[config.mk]
export PLATFORM = ihp-sg13g2
export DESIGN_NAME = frame_deframer
export DESIGN_NICKNAME = d
export VERILOG_FILES = /design/src/rtl/frame_deframer.sv
export SDC_FILE = /design/constraint.sdc
export NUM_CORES = 1
export LEC_CHECK = 0
export ABC_AREA = 1
export BUFFER_PORTS_ARGS = -buffer_cell sg13g2_buf_2
export CAP_MARGIN = 20
export CORE_UTILIZATION = 43
export DETAILED_ROUTE_END_ITERATION = 8
export REMOVE_ABC_BUFFERS = 1
export SLEW_MARGIN = 20
export SYNTH_ARGS = -nofsm -noshare
export SYNTH_HDL_FRONTEND = slang
export SYNTH_SLANG_ARGS = --single-unit
export TNS_END_PERCENT = 1
[constraint.sdc]
create_clock -name i_clk -period 1.56 [get_ports i_clk]
set_clock_uncertainty 0.1 [all_clocks]
set_input_delay 0.39 -clock i_clk [delete_from_list [all_inputs] [get_ports i_clk]]
set_output_delay 0.39 -clock i_clk [all_outputs]
set_load 0.02 [all_outputs]
[src/rtl/frame_deframer.sv]
// rtl/frame_deframer.sv - FAS search, frame position tracking and overhead strip to payload.
// Optional macro FAS_ERR_CNT_EN adds the saturating o_fas_err_cnt output.
module frame_deframer #(
    parameter int NUM_COLS   = 1041,
    parameter int NUM_ROWS   = 4,
    parameter int OH_COLS    = 16,
    parameter int OOF_THRESH = 5
) (
    input  logic        i_clk,
    input  logic        i_rst_n,
    input  logic [7:0]  i_frame_data,
    input  logic        i_frame_data_valid,
    output logic [7:0]  o_pyld_data,
    output logic        o_pyld_data_valid,
    output logic        o_pyld_sof,
    output logic [1:0]  o_row_cnt,
    output logic [10:0] o_col_cnt,
    output logic        o_in_frame,
    output logic        o_fas_err
`ifdef FAS_ERR_CNT_EN
    ,
    output logic [15:0] o_fas_err_cnt
`endif
);

    localparam logic [47:0] FAS_PATTERN = 48'hF6F6F6282828;
    localparam logic [10:0] LAST_COL    = 11'(NUM_COLS - 1);
    localparam logic [1:0]  LAST_ROW    = 2'(NUM_ROWS - 1);
    localparam logic [10:0] PYLD_COL0   = 11'(OH_COLS);
    localparam logic [10:0] FAS_END_COL = 11'd5;
    localparam logic [10:0] POST_FAS    = 11'd6;
    localparam logic [7:0]  MISS_LIMIT  = 8'(OOF_THRESH);

    typedef enum logic [1:0] {
        ST_OOF,
        ST_PRESYNC,
        ST_IN_FRAME
    } state_t;

    state_t      state;
    // The five previous bytes; together with the current byte they form the 48-bit search window.
    logic [39:0] hist;
    logic [1:0]  row;
    logic [10:0] col;
    logic [7:0]  miss_cnt;

    logic [47:0] window;
    logic        fas_hit;
    logic        at_check;
    logic        is_payload;
    logic [1:0]  row_inc;
    logic [10:0] col_inc;

    always_comb begin
        window     = {hist, i_frame_data};
        fas_hit    = (window == FAS_PATTERN);
        at_check   = (row == 2'd0) && (col == FAS_END_COL);
        is_payload = (col >= PYLD_COL0) && (col != LAST_COL);
        col_inc    = col + 11'd1;
        row_inc    = row;
        if (col == LAST_COL) begin
            col_inc = 11'd0;
            row_inc = (row == LAST_ROW) ? 2'd0 : row + 2'd1;
        end
    end

    always_ff @(posedge i_clk or negedge i_rst_n) begin
        if (!i_rst_n) begin
            state             <= ST_OOF;
            hist              <= '0;
            row               <= '0;
            col               <= '0;
            miss_cnt          <= '0;
            o_pyld_data       <= '0;
            o_pyld_data_valid <= 1'b0;
            o_pyld_sof        <= 1'b0;
            o_row_cnt         <= '0;
            o_col_cnt         <= '0;
            o_in_frame        <= 1'b0;
            o_fas_err         <= 1'b0;
        end else begin
            o_pyld_data_valid <= 1'b0;
            o_pyld_sof        <= 1'b0;
            o_fas_err         <= 1'b0;
            if (i_frame_data_valid) begin
                hist      <= window[39:0];
                row       <= row_inc;
                col       <= col_inc;
                o_row_cnt <= row;
                o_col_cnt <= col;
                case (state)
                    ST_OOF: begin
                        if (fas_hit) begin
                            row   <= 2'd0;
                            col   <= POST_FAS;
                            state <= ST_PRESYNC;
                        end
                    end
                    ST_PRESYNC: begin
                        if (at_check) begin
                            if (fas_hit) begin
                                state      <= ST_IN_FRAME;
                                miss_cnt   <= '0;
                                o_in_frame <= 1'b1;
                            end else begin
                                state     <= ST_OOF;
                                o_fas_err <= 1'b1;
                            end
                        end
                    end
                    ST_IN_FRAME: begin
                        if (is_payload) begin
                            o_pyld_data       <= i_frame_data;
                            o_pyld_data_valid <= 1'b1;
                            o_pyld_sof        <= (row == 2'd0) && (col == PYLD_COL0);
                        end
                        if (at_check) begin
                            if (fas_hit) begin
                                miss_cnt <= '0;
                            end else begin
                                o_fas_err <= 1'b1;
                                if (miss_cnt + 8'd1 >= MISS_LIMIT) begin
                                    state      <= ST_OOF;
                                    miss_cnt   <= '0;
                                    o_in_frame <= 1'b0;
                                end else begin
                                    miss_cnt <= miss_cnt + 8'd1;
                                end
                            end
                        end
                    end
                    default: state <= ST_OOF;
                endcase
            end
        end
    end

`ifdef FAS_ERR_CNT_EN
    // Counts registered pulses, so the count trails o_fas_err by one cycle.
    always_ff @(posedge i_clk or negedge i_rst_n) begin
        if (!i_rst_n) begin
            o_fas_err_cnt <= '0;
        end else if (o_fas_err && (o_fas_err_cnt != 16'hFFFF)) begin
            o_fas_err_cnt <= o_fas_err_cnt + 16'd1;
        end
    end
`endif

endmodule

[ihp-sg13g2_excerpts/config.mk]
# Some lines of ihp-sg13g2/config.mk
# A value set with ?= is a default, which the design's own settings replace.
export DONT_USE_CELLS += \
sg13g2_lgcp_1 \
sg13g2_sighold \
sg13g2_slgcp_1 \
sg13g2_dfrbp_2
export IO_PLACER_V ?= Metal2
export IO_PLACER_H ?= Metal3
export CORE_MARGIN ?= 17.5
export PLACE_DENSITY ?= 0.65
export MIN_ROUTING_LAYER    ?= Metal2
export MAX_ROUTING_LAYER    ?= Metal5
[ihp-sg13g2_excerpts/tech.lef]
# Some lines of ihp-sg13g2/lef/sg13g2_tech.lef
LAYER Metal2
  TYPE ROUTING ;
  DIRECTION VERTICAL ;
  PITCH 0.48 ;
  WIDTH 0.20 ;
END Metal2
LAYER Metal3
  TYPE ROUTING ;
  DIRECTION HORIZONTAL ;
  PITCH 0.42 ;
  WIDTH 0.20 ;
END Metal3
LAYER Metal4
  TYPE ROUTING ;
  DIRECTION VERTICAL ;
  PITCH 0.48 ;
  WIDTH 0.20 ;
END Metal4
LAYER Metal5
  TYPE ROUTING ;
  DIRECTION HORIZONTAL ;
  PITCH 0.42 ;
  WIDTH 0.20 ;
END Metal5
# Some lines of ihp-sg13g2/lef/sg13g2_stdcell.lef
SITE CoreSite
  CLASS CORE ;
  SIZE 0.48 BY 3.78 ;
END CoreSite
[ihp-sg13g2_excerpts/setRC.tcl]
# Some lines of ihp-sg13g2/setRC.tcl
# kohm/um and pF/um, for estimates until the routed wires are extracted.
set_layer_rc -layer Metal2 -resistance 2.53519E-03 -capacitance 1.69121E-04
set_layer_rc -layer Metal3 -resistance 1.54329E-03 -capacitance 1.82832E-04
set_layer_rc -layer Metal4 -resistance 6.31424E-04 -capacitance 1.66454E-04
set_layer_rc -layer Metal5 -resistance 6.84051E-04 -capacitance 8.57431E-05
set_wire_rc -signal -resistance 2.07259E-03 -capacitance 1.73072E-04
set_wire_rc -clock -resistance 2.48603E-03 -capacitance 1.44812E-04
[ihp-sg13g2_excerpts/cells.lib]
/* Parts of the Liberty data used for synthesis and timing (excerpt, values as in the source). It
   holds, for a selection of cell families, the type with the most total area after synthesis of the
   first run. It also covers part of the worst setup path after layout of the first run. Some of
   that path's arcs have their delay table, with only the index points near the path's slews and
   loads. Where several tables fit an arc's edges, the slowest sets its delay; tables that set no
   delay on this path are left out. The other tables are samples, cut to their first index points.
   Everything else is left out. */
/* ihp-sg13g2/lib/sg13g2_stdcell_typ_1p20V_25C.lib */
library (sg13g2_stdcell_typ_1p20V_25C) {
  delay_model : table_lookup;
  capacitive_load_unit (1,pf);
  leakage_power_unit : "1pW";
  time_unit : "1ns";
  voltage_unit : "1V";
  nom_temperature : 25;
  nom_voltage : 1.2;
  operating_conditions (sg13g2_stdcell_typ_1p20V_25C) {
    process : 1;
    temperature : 25;
    voltage : 1.2;
  }
  power_lut_template (POWER_7x7ds1) {
    variable_1 : input_transition_time;
    variable_2 : total_output_net_capacitance;
  }
  lu_table_template (TIMING_DELAY_7x7ds1) {
    variable_1 : input_net_transition;
    variable_2 : total_output_net_capacitance;
  }
  power_lut_template (passive_POWER_7x1ds1) {
    variable_1 : input_transition_time;
  }
  cell (sg13g2_buf_4) {
    area : 14.5152;
    pin (X) {
      direction : "output";
      function : "A";
      timing () {
        related_pin : "A";
        timing_sense : positive_unate;
        timing_type : combinational;
        cell_rise (TIMING_DELAY_7x7ds1) {
          index_1 ("0.0966, 0.174");
          index_2 ("0.001, 0.0936");
          values ( \
            "0.112562, 0.189354", \
            "0.142069, 0.221334" \
          );
        }
      }
    }
    pin (A) {
      direction : "input";
      capacitance : 0.00370215;
    }
  }
  cell (sg13g2_dfrbpq_1) {
    area : 48.9888;
    cell_leakage_power : 510.516;
    pin (Q) {
      direction : "output";
      function : "IQ";
    }
    pin (CLK) {
      direction : "input";
      capacitance : 0.00276968;
      internal_power () {
        rise_power (passive_POWER_7x1ds1) {
          index_1 ("0.0186, 0.0966, 0.174");
          values ( \
            "0.0110468, 0.0106605, 0.0106869" \
          );
        }
      }
    }
    pin (D) {
      direction : "input";
      capacitance : 0.00141962;
    }
    pin (RESET_B) {
      direction : "input";
      capacitance : 0.00508666;
    }
    ff (IQ,IQN) {
      clear : "RESET_B'";
      clocked_on : "CLK";
      next_state : "D";
    }
  }
  cell (sg13g2_inv_1) {
    area : 5.4432;
    pin (Y) {
      direction : "output";
      function : "!(A)";
      timing () {
        related_pin : "A";
        timing_sense : negative_unate;
        timing_type : combinational;
        cell_fall (TIMING_DELAY_7x7ds1) {
          index_1 ("0.0186, 0.0966, 0.174");
          index_2 ("0.001, 0.0234");
          values ( \
            "0.0198838, 0.0721482", \
            "0.0396842, 0.11785", \
            "0.0504068, 0.151895" \
          );
        }
      }
    }
    pin (A) {
      direction : "input";
      capacitance : 0.00286745;
    }
  }
  cell (sg13g2_nand2_1) {
    area : 7.2576;
    cell_leakage_power : 81.2456;
    pin (Y) {
      direction : "output";
      function : "!(A*B)";
      internal_power () {
        related_pin : "B";
        rise_power (POWER_7x7ds1) {
          index_1 ("0.0186, 0.0966, 0.174");
          index_2 ("0.001, 0.0234, 0.039");
          values ( \
            "0.00191815, 0.00206323, 0.00203896", \
            "0.00176814, 0.00192937, 0.00193448", \
            "0.00188254, 0.00186873, 0.00190522" \
          );
        }
      }
    }
    pin (A) {
      direction : "input";
      capacitance : 0.00288593;
    }
    pin (B) {
      direction : "input";
      capacitance : 0.00297812;
    }
  }
  cell (sg13g2_nand2_2) {
    area : 10.8864;
    pin (Y) {
      direction : "output";
      function : "!(A*B)";
      timing () {
        related_pin : "A";
        timing_sense : negative_unate;
        timing_type : combinational;
        cell_rise (TIMING_DELAY_7x7ds1) {
          index_1 ("0.0186, 0.0966");
          index_2 ("0.001, 0.0468, 0.078");
          values ( \
            "0.0204448, 0.0866931, 0.130066", \
            "0.0389719, 0.129352, 0.17423" \
          );
        }
      }
    }
    pin (A) {
      direction : "input";
      capacitance : 0.00559162;
    }
    pin (B) {
      direction : "input";
      capacitance : 0.00571313;
    }
  }
  cell (sg13g2_nor2_1) {
    area : 7.2576;
    cell_leakage_power : 82.9235;
    pin (Y) {
      direction : "output";
      function : "!(A+B)";
    }
    pin (A) {
      direction : "input";
      capacitance : 0.00304068;
    }
    pin (B) {
      direction : "input";
      capacitance : 0.00291906;
    }
  }
  cell (sg13g2_nor3_1) {
    area : 9.072;
    pin (Y) {
      direction : "output";
      function : "!(A+B+C)";
      timing () {
        related_pin : "C";
        timing_sense : negative_unate;
        timing_type : combinational;
        cell_rise (TIMING_DELAY_7x7ds1) {
          index_1 ("0.0186, 0.0966");
          index_2 ("0.001, 0.0234, 0.039");
          values ( \
            "0.05497, 0.255903, 0.392517", \
            "0.079928, 0.28532, 0.42247" \
          );
        }
      }
    }
    pin (A) {
      direction : "input";
      capacitance : 0.00301098;
    }
    pin (B) {
      direction : "input";
      capacitance : 0.00302226;
    }
    pin (C) {
      direction : "input";
      capacitance : 0.00289876;
    }
  }
  cell (sg13g2_o21ai_1) {
    area : 9.072;
    pin (Y) {
      direction : "output";
      function : "!((A1+A2)*B1)";
      timing () {
        related_pin : "B1";
        timing_sense : negative_unate;
        timing_type : combinational;
        when : "(!A1 * A2)";
        cell_rise (TIMING_DELAY_7x7ds1) {
          index_1 ("0.0186, 0.0966, 0.174");
          index_2 ("0.001, 0.0234, 0.039");
          values ( \
            "0.0262113, 0.103863, 0.156151", \
            "0.049992, 0.147256, 0.200681", \
            "0.0625123, 0.18345, 0.241251" \
          );
        }
      }
    }
    pin (A1) {
      direction : "input";
      capacitance : 0.00337155;
    }
    pin (A2) {
      direction : "input";
      capacitance : 0.0033406;
    }
    pin (B1) {
      direction : "input";
      capacitance : 0.00320963;
    }
  }
}
# Cells and area after synthesis of the first run, for the excerpt's cell types
# synth_cells_by_type
cell_type,count,area_um2
dfrbpq_1,83,4066.1
nand2_1,81,587.9
nor2_1,65,471.7
inv_1,52,283.0
o21ai_1,31,281.2
nor3_1,17,154.2
nand2_2,5,54.4
other types (16),98,1019.7
all cells,432,6918.3

# Slew, load and delay along the final worst setup path of the first run
# Extracted parasitics: loads include the wires, and delays are computed at the effective capacitance, not at the whole load.
# layout_path_start
path_type,register to register
launch_clock_arrival_ns,0.3323
# layout_path_arcs
cell_type,arc,edge_in_out,wire_delay_in_ns,in_slew_ns,load_pF,cell_delay_ns,t_out_ns
dfrbpq_1,CLK to Q,rise to rise,0.0000,0.0344,0.0148,0.2040,0.5363
inv_1,A to Y,rise to fall,0.0002,0.0684,0.0196,0.0892,0.6258
nor3_1,C to Y,fall to rise,0.0002,0.0763,0.0061,0.1199,0.7458
nand4_1,C to Y,rise to fall,0.0001,0.1180,0.0103,0.1867,0.9326
nor2b_1,A to Y,fall to rise,0.0001,0.1481,0.0108,0.1363,1.0690
inv_1,A to Y,rise to fall,0.0000,0.1248,0.0097,0.0772,1.1463
nand2_2,A to Y,fall to rise,0.0000,0.0547,0.0550,0.1165,1.2628
buf_4,A to X,rise to rise,0.0023,0.1236,0.0269,0.1444,1.4096
nand2_1,A to Y,rise to fall,0.0003,0.0460,0.0050,0.0559,1.4658
o21ai_1,B1 to Y,fall to rise,0.0000,0.0436,0.0047,0.0476,1.5135
# layout_path_end
arrival_ns,1.5135
required_ns,1.6609
slack_ns,0.1474

==> results of run 1 <==
cell families after synthesis:
kind of cell | share of synthesized area [%]
and+or+nand+nor | 23.5
DFF | 58.8
buffers and inverters | 5.82
AOI/OAI and AO/OA | 8.63
muxes | 2.62
xor gates and xnor gates | 0.629
layout make-up:
class	instances	area [µm²]
fill	933	7780
sequential	83	4070
multi-input combinational	281	2450
timing repair buffer	79	688
clock buffer	17	392
inverter	55	305
clock inverter	13	70.8
power groups by stage:
stage | combinational (mW) | sequential, mW | clock [mW]
detailed placement | 0.476 | 3.33 | 0
global placement | 0.463 | 3.33 | 0
CTS | 0.478 | 3.31 | 1.39
global route | 0.537 | 3.33 | 1.48
finish | 0.477 | 3.31 | 1.35
floorplan | 0.240 | 3.34 | 0
registers in the layout (all words and copies together), names as in the netlist, 2 cells and up:
signal       count
hist            40
col             11
o_col_cnt       11
o_pyld_data      8
miss_cnt         3
o_row_cnt        2
row              2
state            2
worst register-to-register path, delay by kind of cell, from the launching register on:
kind,cells,stage delay (ns)
compound gates,1,0.05
buf+inv,3,0.32
flops,1,0.20
simple gates,5,0.63
synth_stat cells (all sizes together) (3+ instances only):
| library cell | instances | area, µm² |
|---|---|---|
| a21oi | 32 | 290 |
| buf | 13 | 98.0 |
| dfrbpq | 83 | 4070 |
| inv | 55 | 305 |
| mux2 | 10 | 181 |
| nand2 | 86 | 642 |
| nand3 | 12 | 109 |
| nor2 | 76 | 591 |
| nor3 | 17 | 154 |
| o21ai | 31 | 281 |
| xnor2 | 3 | 43.5 |
worst max path at each step:
stage | slack [ns] | startpoint | to
floorplan | 0.20 | i_frame_data[0] | row[1]
global placement | 0.05 | i_frame_data[4] | o_in_frame
detailed placement | -0.02 | i_frame_data[4] | o_in_frame
CTS | 0.11 | col[7] | o_pyld_data[0]
global route | 0.005 | col[7] | o_pyld_data[0]
finish | 0.15 | col[4] | o_pyld_data[0]
per-layer routing:
layer	track usage, %	vias up	wire length, µm
Metal5	0	-	0
Metal4	0	0	147
Metal1	-	1621	-
Metal3	10.5	38	5280
Metal2	15.7	1361	6170
stage by stage:
stage          std cells  setup TNS (ns)
6_report             528               0
3_5_place_dp         495         -0.0390
5_1_grt              528               0
2_1_floorplan        419               0
4_1_cts              525               0
3_3_place_gp         494               0
placed cells by master (no fill, tap or decap), drive strengths merged:
cell type	n
buf	96
nor2	76
o21ai	31
inv	68
nand3b	2
xnor2	3
nor2b	2
a21oi	32
nor4	2
nand3	12
or2	1
nand2b	1
dfrbpq	83
nand2	86
mux2	10
and3	2
a21o	2
nor3	17
nand4	2
==> impl_metrics.yaml, run 1 <==
final_layout:
  fin_util_pct: 50.6
  diodes: 0
  design_area_um2: 7970
  final_nets: 528
  drive_above_1_share_pct: 15.5
  syn_to_final_growth_pct: 15.2
synth:
  ys_types: 23
  syn_area_um2: 6920
  ys_seq_area_share_pct: 58.8
  syn_area_per_cell_um2: 16.0
  synthFlopType: "dfrbpq_1"
  yosys_warnings: 1
  synthCells: 432
  ys_seq_elements: 83
worst_hold_path:
  hold_end: "hist[3]"
  worstHoldPathCells: 3
  worst_hold_path_type: "in2reg"
  hp-start: "i_frame_data[3]"
worst_setup_path:
  rr_startpoint: "col[4]"
  r2r_cells: 9
  path_delay_family: "simple AND/OR/NAND/NOR gates"
  crit_fanout: 8
  crit_chain: "inv_1 -> nor3_1 -> nand4_1 -> nor2b_1 -> inv_1 -> nand2_2 -> buf_4 -> nand2_1 -> o21ai_1"
  max_stage_delay_ns: 0.20
  worstPathRequired_ns: 1.66
  critical_path_arrival_ns: 1.51
  start_kind: "flip-flop"
  rrSetupSlack_ns: 0.15
  cp_slowest_cell: "dfrbpq_1"
  cp-end-kind: "flip-flop"
  path_buf_inv: 3
  timing.rr.end: "o_pyld_data[0]"
  cp.depth: 9
  crit_path_frequent_cell: "inv_1"
  path_class: "reg2reg"
timing:
  hold_viol: 0
  worst_slack_ns: 0.147
  fin_hold_ws_ns: 0.131
  min_period_ns: 1.41
  slew_headroom_pct: 92.3
  worstMarginPinSlew_ns: 0.192
  fmax_ghz: 0.708
  drv_fanout: 1
  rsz0062_at_grt: "no"
  drv_slew: 0
  period_share_pct: 90.6
  setup_violations: 0
clock_network:
  clkTransAtPathRegs_ns: 0.04
  cts-root-buf: "buf_4"
  cts_tree: "done"
  cts_setup_buffers: 0
  h-tree-depth: 4
  cts_hold_buf: 0
  clkSinkCount: 83
  clk_path_buf_depth: 2
  cts_resized: 0
  insertion_delay_ns: 0.34
  numCtsBuffers: 17
pwr:
  p_comb_share_pct: 9.3
  p_seq_share_pct: 64.4
  swShare_pct: 18.7
  vdd_drop_max_v: 0.00679
  power_density_nw_per_um2: 644
  netSwitchingPower_mw: 0.962
  p_leak_nw: 522
  p_int_mw: 4.17
  p_clk_share_pct: 26.3
  fin_total_pwr_mw: 5.14
placed_design:
  place_area_um2: 7490
  port_buffers: 35
  hpwl_um: 8980
  place_congestion: 0.483
  preCtsSetupSlack_ns: -0.0167
die:
  die_y_um: 162
  die-area_um2: 26200
  ios: 36
  tapcell.inserted: 0
  start_util_pct: 43.9
  chipWidth_um: 162
  coreArea_um2: 15700
  fp-row-count: 33
global_route:
  grt-ovfl-total: 0
  grt_pass1_vias: 3134
  grt_start_max_net_pins: 17
  antenna_found_initial: 0
  track_usage_pct: 6.41
  grt_pass1_wl_um: 19000
route:
  routed_wl_um: 11600
  drc_errors: 0
  routed-via-count: 3020
  firstDrtPassIters: 4
  detail_route.vias_per_cell: 5.72
  drt_iter0_drc: 158
  ant_nets: 0
  avgRoutedWirePerCell_um: 22.0
job:
  drv_cap: 0
run_status:
  status: "finished, violations left"
  violations: "max-fanout violations"
(Power assumes the default switching activity.)
==> run 2, diff against run 1 <==
--- a/config.mk
+++ b/config.mk
@@ -10,6 +10,7 @@
 export CAP_MARGIN = 20
 export CORE_UTILIZATION = 43
 export DETAILED_ROUTE_END_ITERATION = 8
+export PLACE_DENSITY = 0.66
 export REMOVE_ABC_BUFFERS = 1
 export SLEW_MARGIN = 20
 export SYNTH_ARGS = -nofsm -noshare
==> impl_metrics.yaml, run 2 (same netlist as run 1, synthesis figures left out) <==
job:
  drv_cap: 0
timing:
  drv_slew: 0
  setup_violations: 0
  period_share_pct: 91.5
  min_period_ns: 1.43
  fmax_ghz: 0.700
  worstMarginPinSlew_ns: 0.209
  rsz0062_at_grt: "no"
  drv_fanout: 1
  fin_hold_ws_ns: 0.136
  hold_viol: 0
  tns_ns: 0
  slew_headroom_pct: 91.7
final_layout:
  final_nets: 523
  layout_common_cells: "83 x dfrbpq_1, 81 x nand2_1, 65 x inv_1, 65 x nor2_1, 41 x buf_2"
  largest_reg_flops: 40
  diodes: 0
  final_common_cell: "dfrbpq_1"
  nFillCells: 937
  syn_to_final_growth_pct: 14.5
  regMostFlops: "hist"
  ff_latch_area_um2: 4070
  multi_input_area_um2: 2450
  top_regs: "hist x40, col x11, o_col_cnt x11"
  drive_above_1_share_pct: 15.1
route:
  firstDrtPassIters: 6
  routed-via-count: 2958
  routed_wl_um: 11300
  ant_nets: 0
  avgRoutedWirePerCell_um: 21.6
  drt_iter0_drc: 118
  drc_errors: 0
  detail_route.vias_per_cell: 5.66
worst_setup_path:
  start_kind: "flip-flop"
  crit_fanout: 8
  path_class: "reg2reg"
  critical_path_arrival_ns: 1.53
  rr_startpoint: "col[7]"
  startpoint: "col[7]"
  cp-end-kind: "flip-flop"
  worstPathRequired_ns: 1.66
die:
  fp-row-count: 33
  ios: 36
  die_y_um: 162
  coreArea_um2: 15700
  tapcell.inserted: 0
  die-area_um2: 26200
  chipWidth_um: 162
  start_util_pct: 43.9
run_status:
  status: "finished, violations left"
  violations: "max-fanout violations"
global_route:
  grt-ovfl-total: 0
  track_usage_pct: 6.31
  grt_start_max_net_pins: 17
  grt_pass1_vias: 3171
  antenna_found_initial: 0
  grt_pass1_wl_um: 19000
pwr:
  p_leak_nw: 521
  vdd_drop_max_v: 0.0116
  power_density_nw_per_um2: 647
clock_network:
  clk_path_buf_depth: 2
  clkTransAtPathRegs_ns: 0.03
  cts_setup_buffers: 0
  h-tree-depth: 4
  insertion_delay_ns: 0.33
  cts_hold_buf: 0
  cts-root-buf: "buf_4"
  numCtsBuffers: 17
  cts_resized: 0
  clkSinkCount: 83
  cts_tree: "done"
worst_hold_path:
  worst_hold_path_type: "in2reg"
  hp-start: "i_frame_data[0]"
placed_design:
  port_buffers: 35
  place_congestion: 0.482
  hpwl_um: 8840
-- run 2: changes by cell type in the layout (fill, tap and decap cells not counted), sizes merged --
| cell | delta |
|---|---|
| buf | -5 |
-- run 2: metrics by stage --
stage,cells,utilization (%),worst slack [ns],power [mW],area (µm²)
final,523,50.3,0.132,5.12,7920
after global routing,523,50.3,0.00979,5.34,7920
after CTS,523,50.3,0.126,5.16,7920
after detailed placement,493,47.3,-0.0293,3.80,7460
after global placement,493,47.3,0.0178,3.79,7460
after floorplan,419,-,0.202,3.58,6820
-- run 2: per-layer routing --
metal	part of all wire (%)	routed length, µm	GRT usage [%]
Metal2	54	6100	15.8
Metal3	45	5070	10.1
Metal4	1.2	139	0
Metal5	0	0	0
-- run 2: worst max-delay path, cell delays in order, from the launching register on --
cell and delay [ns]:
dfrbpq_1 0.19, inv_1 0.07, nand3b_1 0.15, inv_1 0.06, nand4_1 0.14, nor2b_1 0.14
inv_1 0.08, nand2_2 0.12, buf_2 0.14, nand2_1 0.06, o21ai_1 0.05
-- run 2: report_power, final --
part | total [mW] | switching (mW) | internal (mW)
clock network | 1.35 | 0.554 | 0.797
logic | 0.463 | 0.271 | 0.192
registers | 3.31 | 0.124 | 3.18
-- run 2: final cells by class --
type / instances / area share [%]
multi-input cells: 281 / 30.9
inverters: 55 / 3.85
flip-flops and latches: 83 / 51.4
clock buffers: 17 / 4.95
clock inverters: 13 / 0.894
repair buffers: 74 / 8.02
-- run 2: final timing paths --
kind                                   to  slack (ns)  depth (start not counted)
setup reg to reg           o_pyld_data[0]        0.13                         10
hold / removal                    hist[0]        0.14                          3
max in group asynchronous        hist[12]        0.77                          3
hold reg to reg                   col[10]        0.19                          2
min in group asynchronous    o_col_cnt[2]        0.21                          1
setup / recovery           o_pyld_data[0]        0.13                         10
==> run 3, diff against run 2 <==
--- a/config.mk
+++ b/config.mk
@@ -12,6 +12,7 @@
 export DETAILED_ROUTE_END_ITERATION = 8
 export PLACE_DENSITY = 0.66
 export REMOVE_ABC_BUFFERS = 1
+export SETUP_SLACK_MARGIN = 0.2
 export SLEW_MARGIN = 20
 export SYNTH_ARGS = -nofsm -noshare
 export SYNTH_HDL_FRONTEND = slang
==> constraint.sdc (replaced) <==
create_clock -name i_clk -period 1.4 [get_ports i_clk]
set_clock_uncertainty 0.1 [all_clocks]
set_input_delay 0.35 -clock i_clk [delete_from_list [all_inputs] [get_ports i_clk]]
set_output_delay 0.35 -clock i_clk [all_outputs]
set_load 0.02 [all_outputs]
==> impl_metrics.yaml, run 3 (same netlist as run 1, synthesis figures left out) <==
clock_network:
  numCtsBuffers: 17
  clk_path_buf_depth: 2
  clkSinkCount: 83
  cts_hold_buf: 0
  cts_tree: "done"
  h-tree-depth: 4
  clkTransAtPathRegs_ns: 0.04
  cts-root-buf: "buf_4"
  insertion_delay_ns: 0.34
timing:
  rsz0062_at_grt: "yes"
  hold_viol: 0
  worstMarginPinSlew_ns: 0.226
  drv_slew: 0
  min_period_ns: 1.28
  fmax_ghz: 0.781
  worst_slack_ns: 0.120
  fin_hold_ws_ns: 0.156
  period_share_pct: 91.4
  drv_fanout: 1
  tns_ns: 0
  slew_headroom_pct: 91.0
  setup_violations: 0
die:
  die-area_um2: 26200
  ios: 36
  tapcell.inserted: 0
  fp-row-count: 33
  start_util_pct: 43.9
  coreArea_um2: 15700
  chipWidth_um: 162
  die_y_um: 162
final_layout:
  nFillCells: 899
  design_area_um2: 8430
  final_common_cell: "dfrbpq_1"
  regMostFlops: "hist"
  final_nets: 561
  diodes: 0
  syn_to_final_growth_pct: 21.8
  largest_reg_flops: 40
  layout_common_cells: "72 x dfrbpq_1, 67 x nand2_1, 62 x inv_1, 59 x buf_1, 54 x nor2_1"
  drive_above_1_share_pct: 23.7
  top_regs: "hist x40, col x11, o_col_cnt x11"
worst_setup_path:
  cp-end-kind: "flip-flop"
  path_class: "reg2reg"
  start_kind: "flip-flop"
  worstPathRequired_ns: 1.49
  critical_path_arrival_ns: 1.37
  crit_fanout: 3
route:
  firstDrtPassIters: 4
  detail_route.vias_per_cell: 5.53
  routed_wl_um: 11800
  routed-via-count: 3105
  ant_nets: 0
  avgRoutedWirePerCell_um: 21.0
  drt_iter0_drc: 107
  drc_errors: 0
pwr:
  power_density_nw_per_um2: 688
  p_leak_nw: 499
  vdd_drop_max_v: 0.00766
placed_design:
  place_congestion: 0.483
  place_area_um2: 7640
  preCtsSetupSlack_ns: -0.116
  hpwl_um: 9060
  port_buffers: 35
global_route:
  grt-ovfl-total: 0
  grt_pass1_vias: 3350
  grt_pass1_wl_um: 19800
  grt_start_max_net_pins: 17
  track_usage_pct: 6.54
  antenna_found_initial: 0
run_status:
  status: "finished, violations left"
  violations: "max-fanout violations"
worst_hold_path:
  worst_hold_path_type: "in2async"
job:
  drv_cap: 0
## run 3: cell count changes in the layout (fill, tap and decap cells not counted), moves of 4 or more
cell / delta
buf_2: +4
dfrbpq_2: +11
nand2_2: +14
dfrbpq_1: -11
nor2_1: -11
nand2_1: -14
nor2_2: +11
buf_1: +28
## run 3: final cells by class
class                           instances  area (µm²)  share of cell area [%]
Multi-Input combinational cell        281        2570                    30.6
Clock inverter                         13        70.8                   0.840
Inverter                               55         314                    3.73
Sequential cell                        83        4090                    48.5
Timing Repair Buffer                  112         989                    11.7
Clock buffer                           17         392                    4.65
## run 3: worst max-delay path: stages (launching register included)
cell and delay, ns:
dfrbpq_2 0.20, inv_4 0.03, nand3b_1 0.11, inv_1 0.05, nand4_1 0.17, buf_1 0.12, buf_1 0.07, buf_1 0.06
buf_1 0.06, buf_1 0.07, nor4_2 0.10
## run 3: metrics by stage
stage                     total power, mW  utilization (%)  instances
after floorplan                      3.99                -        419
after global placement               4.24             48.5        510
after detailed placement             4.25             48.5        510
after CTS                            5.81             52.8        558
after global routing                 6.04             53.5        561
final                                5.80             53.5        561
## run 3: layer usage
metal / track usage [%] / routed length (µm) / vias to the layer above
Metal3: 10.4 / 5180 / 36
Metal5: 0 / 0 / -
Metal2: 16.5 / 6370 / 1373
Metal1: - / - / 1696
Metal4: 0 / 221 / 0
## run 3: path summary, 6_finish.rpt
path	cells past startpoint	endpoint	slack (ns)	from
max in group asynchronous	3	hist[27]	0.66	i_rst_n
worst max register to register	10	o_pyld_sof	0.12	col[7]
worst max-delay path	10	o_pyld_sof	0.12	col[7]
worst min-delay path	1	o_col_cnt[3]	0.16	i_rst_n
min in group i_clk	4	hist[0]	0.16	i_frame_data[0]
worst min register to register	2	col[10]	0.19	col[10]
## run 3: what timing repair did
| action | 4_1_cts | 5_1_grt |
|---|---|---|
| setup buffers | 18 | 3 |
| gates resized for setup | 27 | 19 |
| setup endpoints to repair | 27 | 30 |
| pin swaps | 9 | 11 |
## run 3: power breakdown
group | internal [mW] | switching [mW]
clock network | 0.889 | 0.625
logic | 0.250 | 0.332
registers | 3.56 | 0.144
total | 4.70 | 1.10
